[config.mk]
export PLATFORM = ihp-sg13g2
export DESIGN_NAME = time_set_ctrl
export DESIGN_NICKNAME = d
export VERILOG_FILES = /design/src/rtl/time_set_ctrl.sv
export SDC_FILE = /design/constraint.sdc
export NUM_CORES = 1
export LEC_CHECK = 0
export BUFFER_PORTS_ARGS = -buffer_cell sg13g2_buf_4
export CORE_ASPECT_RATIO = 0.8
export CORE_MARGIN = 30
export CORE_UTILIZATION = 30
export CTS_CLUSTER_SIZE = 6
export DETAILED_ROUTE_END_ITERATION = 12
export PLACE_DENSITY_LB_ADDON = 0.25
export SLEW_MARGIN = 10
export SYNTH_ARGS = -nofsm -noshare
export SYNTH_HDL_FRONTEND = slang
export SYNTH_SLANG_ARGS = --single-unit
[constraint.sdc]
create_clock -name clk -period 3.9 [get_ports clk]
set_clock_uncertainty 0.1 [all_clocks]
set_input_delay 0 -clock clk [delete_from_list [all_inputs] [get_ports clk]]
set_output_delay 0 -clock clk [all_outputs]
set_load 0.01 [all_outputs]
[src/rtl/time_set_ctrl.sv]
// rtl/time_set_ctrl.sv - watch time-setting sequencer: capture, field edit with range wrap, commit strobe
// Optional macro AUTO_REPEAT_EN: held up/down auto-repeat steps in EDIT.
module time_set_ctrl #(
    parameter int BLINK_DIV   = 25000000,
    parameter int YEAR_MAX    = 99
`ifdef AUTO_REPEAT_EN
    ,
    parameter int REPEAT_DLY  = 12500000,
    parameter int REPEAT_RATE = 2500000
`endif
) (
    input  logic        clk,
    input  logic        rst,
    input  logic        set_mode,
    input  logic [3:0]  btn,
    input  logic [47:0] bin_time,
    output logic [47:0] set_time,
    output logic        load,
    output logic        editing,
    output logic [2:0]  cursor,
    output logic        blink
);

    typedef enum logic [1:0] {RUN, CAPTURE, EDIT, COMMIT} state_t;

    localparam logic [47:0] TIME_RST = {8'd0, 8'd1, 8'd1, 8'd0, 8'd0, 8'd0};

    state_t      state;
    logic [3:0]  btn_q;
    logic [3:0]  press;
    logic [31:0] blink_cnt;

    logic        edit_act;
    logic        step_up;
    logic        step_dn;
    logic        act_up;
    logic        act_dn;
    logic        act_next;
    logic        act_prev;
    logic [7:0]  cur_val;
    logic [7:0]  fmin;
    logic [7:0]  fmax;
    logic [7:0]  new_val;
    logic [7:0]  clamp_day;
    logic [47:0] new_time;

    function automatic logic [7:0] maxday(input logic [7:0] month, input logic [7:0] year);
        case (month)
            8'd2:                    return (year[1:0] == 2'b00) ? 8'd29 : 8'd28;
            8'd4, 8'd6, 8'd9, 8'd11: return 8'd30;
            default:                 return 8'd31;
        endcase
    endfunction

    assign press    = btn & ~btn_q;
    assign edit_act = (state == EDIT) && set_mode;

`ifdef AUTO_REPEAT_EN
    logic [31:0] hold_cnt;
    logic        rep_armed;
    logic        rep_fire;

    // First repeat waits REPEAT_DLY after the press, then every REPEAT_RATE.
    always_comb begin
        rep_fire = (state == EDIT) && (btn[0] | btn[1]) && !(press[0] | press[1]) &&
                   (hold_cnt == (rep_armed ? 32'(REPEAT_RATE - 1) : 32'(REPEAT_DLY - 1)));
    end

    assign step_up = press[0] | (rep_fire & btn[0]);
    assign step_dn = press[1] | (rep_fire & btn[1]);

    always_ff @(posedge clk or negedge rst) begin
        if (!rst) begin
            hold_cnt  <= 32'd0;
            rep_armed <= 1'b0;
        end else if (!edit_act || !(btn[0] | btn[1]) || press[0] || press[1] || act_next || act_prev) begin
            hold_cnt  <= 32'd0;
            rep_armed <= 1'b0;
        end else if (rep_fire) begin
            hold_cnt  <= 32'd0;
            rep_armed <= 1'b1;
        end else begin
            hold_cnt  <= hold_cnt + 32'd1;
        end
    end
`else
    assign step_up = press[0];
    assign step_dn = press[1];
`endif

    always_comb begin
        act_up   = edit_act && step_up;
        act_dn   = edit_act && !step_up && step_dn;
        act_next = edit_act && !step_up && !step_dn && press[2];
        act_prev = edit_act && !step_up && !step_dn && !press[2] && press[3];

        cur_val = set_time[{cursor, 3'b000} +: 8];
        case (cursor)
            3'd0, 3'd1: begin fmin = 8'd1 - 8'd1; fmax = 8'd59; end
            3'd2:       begin fmin = 8'd0; fmax = 8'd23; end
            3'd3:       begin fmin = 8'd1; fmax = maxday(set_time[39:32], set_time[47:40]); end
            3'd4:       begin fmin = 8'd1; fmax = 8'd12; end
            default:    begin fmin = 8'd0; fmax = 8'(YEAR_MAX); end
        endcase

        if (act_up)
            new_val = (cur_val < fmin || cur_val >= fmax) ? fmin : cur_val + 8'd1;
        else
            new_val = (cur_val <= fmin || cur_val > fmax) ? fmax : cur_val - 8'd1;

        new_time = set_time;
        new_time[{cursor, 3'b000} +: 8] = new_val;

        // Month/year edits pull the day down into the new month's range.
        clamp_day = maxday(new_time[39:32], new_time[47:40]);
        if (cursor >= 3'd4 && new_time[31:24] > clamp_day)
            new_time[31:24] = clamp_day;
    end

    always_ff @(posedge clk or negedge rst) begin
        if (!rst) begin
            state     <= RUN;
            set_time  <= TIME_RST;
            load      <= 1'b0;
            editing   <= 1'b0;
            cursor    <= 3'd0;
            blink     <= 1'b0;
            blink_cnt <= 32'd0;
            btn_q     <= 4'd0;
        end else begin
            btn_q <= btn;
            load  <= 1'b0;
            case (state)
                RUN: begin
                    blink <= 1'b0;
                    if (set_mode) begin
                        state   <= CAPTURE;
                        editing <= 1'b1;
                    end
                end
                CAPTURE: begin
                    set_time  <= bin_time;
                    cursor    <= 3'd0;
                    blink     <= 1'b0;
                    blink_cnt <= 32'd0;
                    state     <= EDIT;
                end
                EDIT: begin
                    if (!set_mode) begin
                        state <= COMMIT;
                        load  <= 1'b1;
                        blink <= 1'b0;
                    end else if (act_up || act_dn) begin
                        set_time  <= new_time;
                        blink     <= 1'b1;
                        blink_cnt <= 32'd0;
                    end else if (act_next) begin
                        cursor    <= (cursor == 3'd5) ? 3'd0 : cursor + 3'd1;
                        blink_cnt <= 32'd0;
                    end else if (act_prev) begin
                        cursor    <= (cursor == 3'd0) ? 3'd5 : cursor - 3'd1;
                        blink_cnt <= 32'd0;
                    end else if (blink_cnt == 32'(BLINK_DIV - 1)) begin
                        blink     <= ~blink;
                        blink_cnt <= 32'd0;
                    end else begin
                        blink_cnt <= blink_cnt + 32'd1;
                    end
                end
                default: begin
                    state   <= RUN;
                    editing <= 1'b0;
                end
            endcase
        end
    end

endmodule

Yosys cells after proc, flatten, opt, wreduce, memory -nomap -nowiden:

Index checks and enable logic that the tools add are counted.
Widths: inputs -> output; s select.

* bits in registers: 92
* bits of input ports: 55
* output and inout port bits: 54
* word-level logic and storage cells: 127

* add/sub/neg operators: 6
* $lt $le $gt $ge: 6
* equal/unequal tests: 27
* shift-type cells: 3
* muxes and demuxes: 40
* bitwise gates (word level): 4
* reduce and logical (&&, ||, !) cells: 33

Operators by type and width (number)
* $mux 32: 5
* $mux 48: 2
* $pmux 48 s2: 1
* $pmux 32 s2: 1
* $bwmux 48: 1
* $shift 8x8->48 const A: 1
* $shiftx 48x7->8: 1
* $shiftx 8x8->48: 1
* $add 32x1->32 const B: 1
* $eq 32x25->1 const B: 1
* $eq 8x3->1 const B: 4
* $eq 8x4->1 const B: 4
* $mux 8: 4
* $pmux 7 s4: 1
* $mux 3: 6
* $eq 8x2->1 const B: 2
* $gt 8x8->1: 2
* $mux 1: 11
* $logic_and 1x1->1: 9
* $add 8x1->8 const B: 1
* $ge 8x8->1: 1
* $le 8x8->1: 1
* $lt 8x8->1: 1
* $ne 2x2->1 const B: 4
* 32 further kinds: 53

Logic depth before layout (Yosys ltp):

Gate-level depths: netlist (run 1).

* depth in word-level cells: 19
* gate-level depth with buffers: 20
* mapped depth without buffers: 14

Worst setup path before layout (run 1):

Ideal clock, no wire load.

* path type: reg2reg
* start: register cursor[0]
* end: register set_time[24]
* setup time: 117 ps
* arrival: 2556 ps
* data required time: 3683 ps
* slack: 1126 ps
* stages on the path, launching flop included: 20
* path buffers: 5
* period minus slack after synthesis: 2774 ps
* cells stage by stage: dfrbpq_1 -> buf_16 -> or2_1 -> buf_8 -> nor2_2 -> buf_8 -> a221oi_1 -> a221oi_1 -> and4_1 -> and3_1 -> buf_8 -> o21ai_1 -> buf_2 -> a221oi_1 -> nor3_2 -> a221oi_1 -> a221oi_1 -> a221oi_1 -> mux2_1 -> and3_1

* cells in the longest elaborated chain, start to end: 18
* elaborated cells on any way between the ends: 41
* those cells by class: add/sub (3); order compare (6); eq/ne (9); shift (3); mux (12); reduce/logical (8)

RTL lines
* start, declared: RTL line 20 `output logic [2:0] cursor,`
* start signal, assigned: RTL line 158 `cursor <= (cursor == 3'd5) ? 3'd0 : cursor + 3'd1;`
* start signal, assigned: RTL line 161 `cursor <= (cursor == 3'd0) ? 3'd5 : cursor - 3'd1;`
* branches (longest 14 deep; another with $le 8x8->1)
* $mux 8 *: RTL line 116 `if (cursor >= 3'd4 && new_time[31:24] > clamp_day)`
* $mux 48 *: RTL line 153 `end else if (act_up || act_dn) begin`
* $mux 48 *: RTL line 149 `if (!set_mode) begin`
* $pmux 48 s2 *: RTL line 133 `case (state)`
* end signal, assigned: RTL line 142 `set_time <= bin_time;`
* end signal, assigned: RTL line 154 `set_time <= new_time;`
* end, declared: RTL line 17 `output logic [47:0] set_time,`

Mark *: on every way between the ends. The select of a mux whose other input is x is not followed.
A chain may end at the register's enable or synchronous reset.

Worst setup path after layout (run 1):

* start: register cursor[0]
* end: register set_time[29]

Same word-level chain as after synthesis.

==> flow_summary_export.csv, run 1 <==
group,metric,value,unit
route,vias_per_cell,6.44,
finish,design_area,14600,µm²
place,place_ws,0.279,ns
critical_path,worstPathRequired,3.99,ns
sta,hold_viol_final,0,
logic_synthesis,synth.cell_area,11700,µm²
power,finalPower,5.69,mW
global_route,grt_pass1_vias,6957,
critical_path,crit_fanout,8,
power,powerDensity,390,nW/µm²
power,max-vdd-ir-drop,10.1,mV
finish,utilization,38.1,%
logic_synthesis,synth.distinct_cells,44,
worst_hold_path,hold_path_class,"in -> async",
die,initial_core_util,30.5,%
sta,drv_fanout,1,
global_route,antenna_found_initial,0,
route,routedWlPerCell,33.0,µm
finish,diodes,0,
die,die_h,236,µm
logic_synthesis,post-synth-top-area-cell,"dfrbpq_1",
critical_path,endpoint_kind,"flop",
global_route,grt_max_degree,17,
route,vias,6610,
critical_path,crit_type,"reg -> reg",
sta,setup_slack,0.313,ns
logic_synthesis,synth_area_leaders,"dfrbpq_1 39%, o21ai_1 9.6%, nand2_1 6.9%",
logic_synthesis,synth_most_common_cell,"o21ai_1",
status,violations,"max-fanout violations",
die,ioPinCount,109,
sta,layout_min_cycle_time,3.59,ns
logic_synthesis,synth_nets,879,
sta,slew_headroom,75.7,%
route,drt_iter0_drc,275,
critical_path,crit_arrival,3.67,ns
place,placedCellCount,950,
place,io_buffers,108,
place,place_area,12900,µm²
clock_tree,htree_levels,4,
power,power.leakage,1570,nW
logic_synthesis,syn_avg_cell_area,14.2,µm²
job,drv_cap,0,
clock_tree,cts_buffers,17,
sta,maxSlewViolCount,0,
place,place_hpwl,27600,µm
die,die-area,66400,µm²
logic_synthesis,synth_cells,824,
clock_tree,cts_tree,"built",
clock_tree,clk_pin_slew,0.03,ns
finish,fin_cells,1026,
sta,tns,0,ns
sta,fmax,0.279,GHz
logic_synthesis,synth.top_cells.by_count,"124 x o21ai_1, 111 x nand2_1, 92 x dfrbpq_1",
clock_tree,clock_path_buffers,2,
logic_synthesis,ys_warn_count,1,
sta,post-route-period-util,92.0,%
sta,finalHoldWorstSlack,0.0157,ns
finish,drive_gt1_share,15.1,%
die,dieWidth,281,µm
sta,setup_violations,0,
route,drt_pass1_iterations,5,
logic_synthesis,ys_ff_latch,92,
place,gp_congestion,0.548,
sta,rsz0062_at_grt,"no",
critical_path,startpoint_type,"flop",
global_route,grt.total_usage,6.75,%
route,ant_nets,0,
logic_synthesis,synth_top_area_share,38.6,%
finish,area_growth,24.8,%
die,placementRows,46,
global_route,overflow,0,
route,drc_errors,0,
sta,tightest_slew,0.610,ns
status,status,"finished, violations left",
logic_synthesis,yosysSeqAreaShare,38.6,%
clock_tree,clock_latency,0.30,ns
clock_tree,root_buffer,"buf_8",
die,n_tap_cell,0,
die,core_area,38300,µm²
global_route,grt_pass1_wl,50100,µm
route,wirelength,33900,µm
clock_tree,clock_sinks,92,
finish,finalNetCount,1079,
logic_synthesis,synth-main-ff-cell,"dfrbpq_1",
[sequential cells by signal, summed over array words and instances, names as in the netlist]
register   flops
set_time      48
blink_cnt     32
btn_q          4
cursor         3
state          2
blink          1
editing        1
load           1
[area by class of cell]
type                    instances  area, µm²
fillers                      2491      23700
multi-input cells             618       5980
flip-flops and latches         92       4510
repair buffers                238       3000
clock buffers                  17        749
inverters                      57        325
clock inverters                 4       21.8
[layout by cell type (no fill, tap or decap), drive strengths merged]
master / synthesis / layout
inv: 57 / 61
and2: 28 / 28
or3: 2 / 2
mux2: 7 / 7
a21o: 16 / 16
nand2b: 25 / 25
nor2: 53 / 53
dfrbpq: 92 / 92
a21oi: 46 / 46
nand2: 113 / 113
o21ai: 124 / 124
xnor2: 9 / 9
buf: 57 / 202
nor4: 5 / 5
a221oi: 16 / 16
nand4: 14 / 14
or4: 5 / 5
nand3b: 5 / 5
nand3: 30 / 30
a22oi: 54 / 54
nor2b: 17 / 17
nor3: 18 / 18
and3: 9 / 9
or2: 9 / 9
dlygate4sd3: 0 / 53
mux4: 1 / 1
and4: 7 / 7
xor2: 5 / 5
[layer usage]
metal,GRT usage (%),vias up,wire length (µm)
Metal5,0.272,-,366
Metal4,0.0787,14,865
Metal3,12.5,153,17100
Metal2,14.3,3092,15500
Metal1,-,3351,-
[cells by family after synthesis]
| logic type | after synthesis | synth area share [%] |
|---|---|---|
| muxes | 8 | 1.45 |
| xor gates and xnor gates | 14 | 1.74 |
| and+or+nand+nor | 340 | 25.9 |
| buffers and inverters | 114 | 10.2 |
| DFF | 92 | 38.6 |
| AOI/OAI and AO/OA | 256 | 22.1 |
[where the power goes]
group | switching [mW] | internal, mW
combinational | 1.76 | 1.13
clock | 0.309 | 0.617
sequential | 0.216 | 1.66
total | 2.29 | 3.40
[worst max-delay path: stages, from the launching register on]
cell and delay (ns):
dfrbpq_1 0.24, buf_2 0.16, buf_1 0.13, nand2b_1 0.09, nand3_1 0.09, a22oi_1 0.22
nand3_1 0.26, a21o_1 0.19, a221oi_1 0.25, buf_2 0.20, o21ai_1 0.10, a221oi_1 0.27
nor3_2 0.09, a221oi_1 0.29, a221oi_1 0.16, a221oi_1 0.30, a21o_2 0.22, a21o_1 0.11
[final timing paths]
| check | startpoint | slack [ns] | cells after the start | to |
|---|---|---|---|---|
| worst max-delay path | cursor[0] | 0.31 | 17 | set_time[29] |
| worst min register to register | blink_cnt[12] | 0.20 | 1 | blink_cnt[12] |
| min in group clk | btn[0] | 0.08 | 2 | btn_q[0] |
| worst min-delay path | rst | 0.02 | 2 | btn_q[2] |
| max in group asynchronous | rst | 2.88 | 5 | set_time[20] |
| worst max register to register | cursor[0] | 0.31 | 17 | set_time[29] |
[what timing repair did]
item,4_1_cts,5_1_grt
hold buffers,53,0
setup buffers,0,2
resized for setup,0,0
hold endpoints to repair,57,0
endpoints found under the setup margin,0,5
Power figures use the tool's default switching activity.
==> run 2: changes to the inputs <==
--- a/config.mk
+++ b/config.mk
@@ -5,6 +5,7 @@
 export SDC_FILE = /design/constraint.sdc
 export NUM_CORES = 1
 export LEC_CHECK = 0
+export ABC_AREA = 1
 export BUFFER_PORTS_ARGS = -buffer_cell sg13g2_buf_4
 export CORE_ASPECT_RATIO = 0.8
 export CORE_MARGIN = 30
@@ -12,7 +13,7 @@
 export CTS_CLUSTER_SIZE = 6
 export DETAILED_ROUTE_END_ITERATION = 12
 export PLACE_DENSITY_LB_ADDON = 0.25
-export SLEW_MARGIN = 10
+export SLEW_MARGIN = 0
 export SYNTH_ARGS = -nofsm -noshare
 export SYNTH_HDL_FRONTEND = slang
 export SYNTH_SLANG_ARGS = --single-unit
==> run 2 against run 1 <==
The flow still finishes with violations (max-fanout violations). Via count shrank 2.8%. Final area shrank 1.3%. Critical path depth grew 13. Area after synthesis shrank 4.8%. Hold slack gained 0.059 ns. Maximum frequency grew 4.6%. Largest cell class unchanged. Highest routed layer is now Metal4.
==> flow_summary_export.csv, run 2 <==
group,metric,value,unit
place,gp_congestion,0.517,
global_route,overflow,0,
clock_tree,clk_pin_slew,0.03,ns
global_route,busiest_layer,"Metal2",
clock_tree,clock_path_buffers,2,
worst_hold_path,hold_depth,2,
critical_path,r2r_start,"cursor[1]",
logic_synthesis,synth_top_area_share,40.6,%
critical_path,crit_path_start,"cursor[1]",
finish,final_common_cell,"nand2_1",
die,n_tap_cell,0,
logic_synthesis,synth.distinct_cells,34,
finish,final_cell_mix,"147 x nand2_1, 111 x inv_1, 108 x buf_4",
sta,maxSlewViolCount,0,
critical_path,crit_fanout,8,
die,ioPinCount,109,
route,dr_wl_metal3,15200,µm
logic_synthesis,post-synth-top-area-cell,"dfrbpq_1",
critical_path,crit_type,"reg -> reg",
logic_synthesis,ys_warn_count,1,
route,drt_iter0_drc,316,
critical_path,startpoint_type,"flop",
sta,finalHoldWorstSlack,0.0747,ns
logic_synthesis,synth.cell_area,11100,µm²
die,die_h,232,µm
logic_synthesis,synth_area_leaders,"dfrbpq_1 41%, nand2_1 9.6%, nor2_1 6.6%",
logic_synthesis,syn_avg_cell_area,12.8,µm²
critical_path,cp_common_cell,"nand2_1",
global_route,grt_use_metal2,15.1,%
critical_path,worstPathRequired,3.98,ns
critical_path,rr_worst_depth,30,
route,drc_errors,0,
critical_path,endpoint_kind,"flop",
status,violations,"max-fanout violations",
sta,drv_fanout,1,
finish,reg_top3,"set_time: 48 flops, blink_cnt: 32 flops, btn_q: 4 flops",
route,ant_nets,0,
sta,layout_min_cycle_time,3.43,ns
sta,slew_headroom,83.0,%
finish,fin_cells,1074,
power,power.leakage,1470,nW
power,max-vdd-ir-drop,14.6,mV
sta,tightest_slew,0.427,ns
sta,tns,0,ns
logic_synthesis,synth_cells,868,
worst_hold_path,hold_path_class,"in -> reg",
global_route,grt_pass1_vias,6755,
route,drt-metal2-wl,15900,µm
logic_synthesis,synth_most_common_cell,"nand2_1",
route,drt_pass1_iterations,4,
sta,setup_violations,0,
route,wirelength,32000,µm
job,drv_cap,0,
status,status,"finished, violations left",
logic_synthesis,synth-main-ff-cell,"dfrbpq_1",
clock_tree,root_buffer,"buf_8",
logic_synthesis,ys_ff_latch,92,
finish,diodes,0,
critical_path,reg2reg_to,"set_time[27]",
logic_synthesis,synth_nets,923,
finish,drive_gt1_share,17.4,%
route,vias,6428,
place,place_hpwl,26000,µm
global_route,use_metal3,11.5,%
clock_tree,clock_sinks,92,
die,initial_core_util,30.5,%
route,routedWlPerCell,29.8,µm
route,route.metal4.wl,962,µm
place,io_buffers,108,
sta,setup_slack,0.472,ns
finish,area_growth,29.4,%
die,die-area,63900,µm²
power,powerDensity,379,nW/µm²
die,dieWidth,275,µm
die,core_area,36500,µm²
clock_tree,cts_tree,"built",
finish,largest_register,"set_time",
critical_path,slowest_delay,0.27,ns
sta,post-route-period-util,87.9,%
clock_tree,cts_buffers,17,
logic_synthesis,synth.top_cells.by_count,"147 x nand2_1, 107 x inv_1, 101 x nor2_1",
logic_synthesis,yosysSeqAreaShare,40.6,%
clock_tree,cts_setup_buffers,0,
critical_path,reg2reg_slack,0.47,ns
route,vias_per_cell,5.99,
place,place_ws,0.563,ns
critical_path,crit_path_top_delay_cell,"dfrbpq_1",
global_route,grt.total_usage,6.58,%
finish,largest_reg_flops,48,
global_route,grt_max_degree,17,
sta,rsz0062_at_grt,"no",
place,placedCellCount,999,
global_route,grt_pass1_wl,47400,µm
critical_path,crit_arrival,3.51,ns
global_route,antenna_found_initial,0,
finish,finalNetCount,1127,
sta,hold_viol_final,0,
sta,fmax,0.292,GHz
die,placementRows,45,
global_route,gr-usage-metal4,0.0267,%
clock_tree,clock_latency,0.31,ns
power,finalPower,5.45,mW
clock_tree,htree_levels,4,
critical_path,cp-endpoint,"set_time[27]",
clock_tree,post_cts_resized,0,
==> run 2: repair_timing <==
item                                    in CTS  in global routing
hold buffers                                54                  0
endpoints found under the hold margin       67                  0
endpoints found under the setup margin       0                  0
==> run 2: kinds of logic (layout without fill, tap and decap cells) <==
kind of cell    count (synthesis)  after routing  synth area share [%]
simple gates                  452            452                  34.5
compound gates                168            168                  14.7
buf+inv                       148            354                  9.16
flops                          92             92                  40.6
xor+xnor                        7              7                 0.914
mux                             1              1                 0.163
==> run 2: worst min path at each step <==
stage            from       end  slack [ns]
2_1_floorplan  btn[0]  btn_q[0]       -0.07
3_3_place_gp   btn[3]  btn_q[3]      -0.002
3_5_place_dp   btn[3]  btn_q[3]      -0.002
4_1_cts        btn[1]  btn_q[1]        0.04
5_1_grt        btn[0]  btn_q[0]        0.05
6_report       btn[1]  btn_q[1]        0.07
==> run 2: critical path, delay by kind of cell, from the launching register on <==
kind	cells	cell delay [ns]
AND/OR/NAND/NOR	24	1.94
flip-flops	1	0.27
buffers and inverters	4	0.71
AO/OA/AOI/OAI	2	0.26
==> run 2: metrics by stage <==
stage	utilization (%)	area, µm²
after floorplan	-	11100
after global placement	34.9	12700
after detailed placement	34.9	12700
after CTS	39.4	14400
after global routing	39.4	14400
final	39.4	14400
==> run 2: area by class of cell <==
type | count | area (µm²)
inverters | 116 | 670
clock buffers | 17 | 749
flip-flops and latches | 92 | 4510
repair buffers | 217 | 2850
multi-input cells | 628 | 5590
fillers | 2346 | 22100
clock inverters | 4 | 21.8
==> run 2: power by group <==
part           internal, mW  total [mW]  switching, mW
clock network         0.618       0.924          0.305
logic                 0.956        2.64           1.69
registers              1.69        1.88          0.189
==> run 2: per-layer routing <==
layer	share of wire, %	up-vias
Metal5	0	-
Metal4	3.0	0
Metal3	48	115
Metal2	49	2972
Metal1	-	3341
==> run 3: changes to the inputs <==
--- a/config.mk
+++ b/config.mk
@@ -9,10 +9,11 @@
 export BUFFER_PORTS_ARGS = -buffer_cell sg13g2_buf_4
 export CORE_ASPECT_RATIO = 0.8
 export CORE_MARGIN = 30
-export CORE_UTILIZATION = 30
+export CORE_UTILIZATION = 41
 export CTS_CLUSTER_SIZE = 6
 export DETAILED_ROUTE_END_ITERATION = 12
 export PLACE_DENSITY_LB_ADDON = 0.25
+export REMOVE_ABC_BUFFERS = 1
 export SLEW_MARGIN = 0
 export SYNTH_ARGS = -nofsm -noshare
 export SYNTH_HDL_FRONTEND = slang
==> run 3 against run 2 <==
The run still ends with max-fanout violations unresolved. Routed wire length down 4.7%. Count of clock-buffer cells in the layout unchanged. Combinational power about the same. Sequential share of layout area about the same. Clock power down 1%. Largest power group unchanged. Via count up 0.53%. Total power down 0.25%. Core utilization up 15 points. Critical path depth down 1. Setup slack worse by 0.052 ns. Final cell count up 0.28%.
==> flow_summary_export.csv, run 3 (synthesis results as in run 2) <==
group,metric,value,unit
status,status,"finished, violations left",
status,violations,"max-fanout violations",
finish,area_growth,29.6,%
sta,drv_fanout,1,
finish,largest_register,"set_time",
global_route,grt.total_usage,8.10,%
power,power.leakage,841,nW
finish,final_common_cell,"nand2_1",
sta,tightest_slew,0.441,ns
sta,setup_violations,0,
clock_tree,cts_setup_buffers,0,
finish,n_fill_cell,1538,
global_route,overflow,0,
clock_tree,root_buffer,"buf_8",
finish,register_area,4510,µm²
route,vias_per_cell,6.00,
critical_path,endpoint_kind,"flop",
worst_hold_path,min_from,"btn[3]",
sta,layout_min_cycle_time,3.48,ns
die,placementRows,38,
critical_path,crit_path_start,"cursor[0]",
finish,reg_top3,"set_time: 48 flops, blink_cnt: 32 flops, btn_q: 4 flops",
critical_path,cp_common_cell,"nand2_1",
finish,final_cell_mix,"147 x nand2_1, 111 x inv_1, 108 x buf_4",
die,initial_core_util,42.1,%
finish,multi_input_area,5590,µm²
finish,finalNetCount,1130,
die,ioPinCount,109,
critical_path,r2r_start,"cursor[0]",
route,drc_errors,0,
clock_tree,htree_levels,4,
critical_path,crit_type,"reg -> reg",
place,io_buffers,108,
worst_hold_path,hold_depth,2,
clock_tree,cts_buffers,17,
route,ant_nets,0,
global_route,grt_pass1_wl,46600,µm
sta,fmax,0.287,GHz
power,powerDensity,377,nW/µm²
critical_path,worstPathRequired,3.97,ns
sta,hold_viol_final,0,
critical_path,crit_fanout,8,
clock_tree,clock_path_buffers,2,
clock_tree,clock_sinks,92,
route,routedWlPerCell,28.4,µm
place,place_ws,0.527,ns
route,drt_pass1_iterations,5,
clock_tree,clk_pin_slew,0.03,ns
sta,rsz0062_at_grt,"no",
power,max-vdd-ir-drop,7.88,mV
die,n_tap_cell,0,
die,dieWidth,244,µm
finish,diodes,0,
critical_path,crit_arrival,3.55,ns
sta,tns,0,ns
place,gp_congestion,0.545,
route,vias,6462,
sta,maxSlewViolCount,0,
job,drv_cap,0,
global_route,grt_max_degree,17,
global_route,antenna_found_initial,0,
die,core_area,26400,µm²
global_route,grt_pass1_vias,6958,
clock_tree,cts_tree,"built",
route,drt_iter0_drc,299,
critical_path,crit_path_top_delay_cell,"nand4_1",
critical_path,startpoint_type,"flop",
sta,slew_headroom,82.4,%
place,place_hpwl,25000,µm
sta,post-route-period-util,89.2,%
sta,setup_slack,0.420,ns
finish,drive_gt1_share,17.4,%
critical_path,rr_worst_depth,29,
critical_path,slowest_delay,0.28,ns
clock_tree,clock_latency,0.30,ns
finish,largest_reg_flops,48,
worst_hold_path,hold_path_class,"in -> reg",
die,die_h,207,µm
route,wirelength,30500,µm
die,die-area,50600,µm²
[run 3: cell types whose count changed in the layout (fill, tap and decap cells not counted)]
| cell | delta |
|---|---|
| buf_1 | +3 |
[run 3: worst paths after layout]
kind	end	slack [ns]
worst max-delay path	set_time[25]	0.42
min in group asynchronous	set_time[27]	0.20
max in group asynchronous	set_time[36]	2.49
worst min-delay path	btn_q[3]	0.07
worst max register to register	set_time[25]	0.42
worst min register to register	blink_cnt[17]	0.21
[run 3: cell type report]
| cell class | instances | area share [%] |
|---|---|---|
| clock inverters | 4 | 0.151 |
| inverters | 116 | 4.65 |
| flip-flops and latches | 92 | 31.3 |
| clock buffers | 17 | 5.20 |
| repair buffers | 220 | 19.9 |
| multi-input cells | 628 | 38.8 |
[run 3: power breakdown]
group,switching [mW],internal [mW]
Clock,0.295,0.617
Combinational,1.68,0.959
Sequential,0.186,1.69
Total,2.16,3.27
[run 3: repair_timing]
| action | 4_1_cts | 5_1_grt |
|---|---|---|
| endpoints found under the hold margin | 64 | 0 |
| hold buffers | 54 | 0 |
| resized for setup | 0 | 0 |
[run 3: stage by stage]
stage	hold slack, ns	instance area (µm²)	total power, mW	utilization (%)	cells
final	0.0668	14400	5.43	54.6	1077
after CTS	0.0545	14400	5.43	54.6	1077
after global placement	-0.00334	12800	4.43	48.3	1002
after detailed placement	-0.00185	12800	4.46	48.3	1002
after global routing	0.0290	14400	5.80	54.6	1077
after floorplan	-0.0678	10800	3.37	-	836
[run 3: worst max-delay path: cells and delay by family (launching register included)]
kind / cells / cell delay (ns)
and+or+nand+nor: 24 / 2.23
DFF: 1 / 0.25
AOI/OAI and AO/OA: 2 / 0.25
buffers and inverters: 3 / 0.53
[run 3: metal layers]
layer	vias up	wire (µm)	track usage, %
Metal1	3343	-	-
Metal2	2988	13700	17.1
Metal3	129	16000	15.2
Metal4	2	763	0.278
Metal5	-	4	0
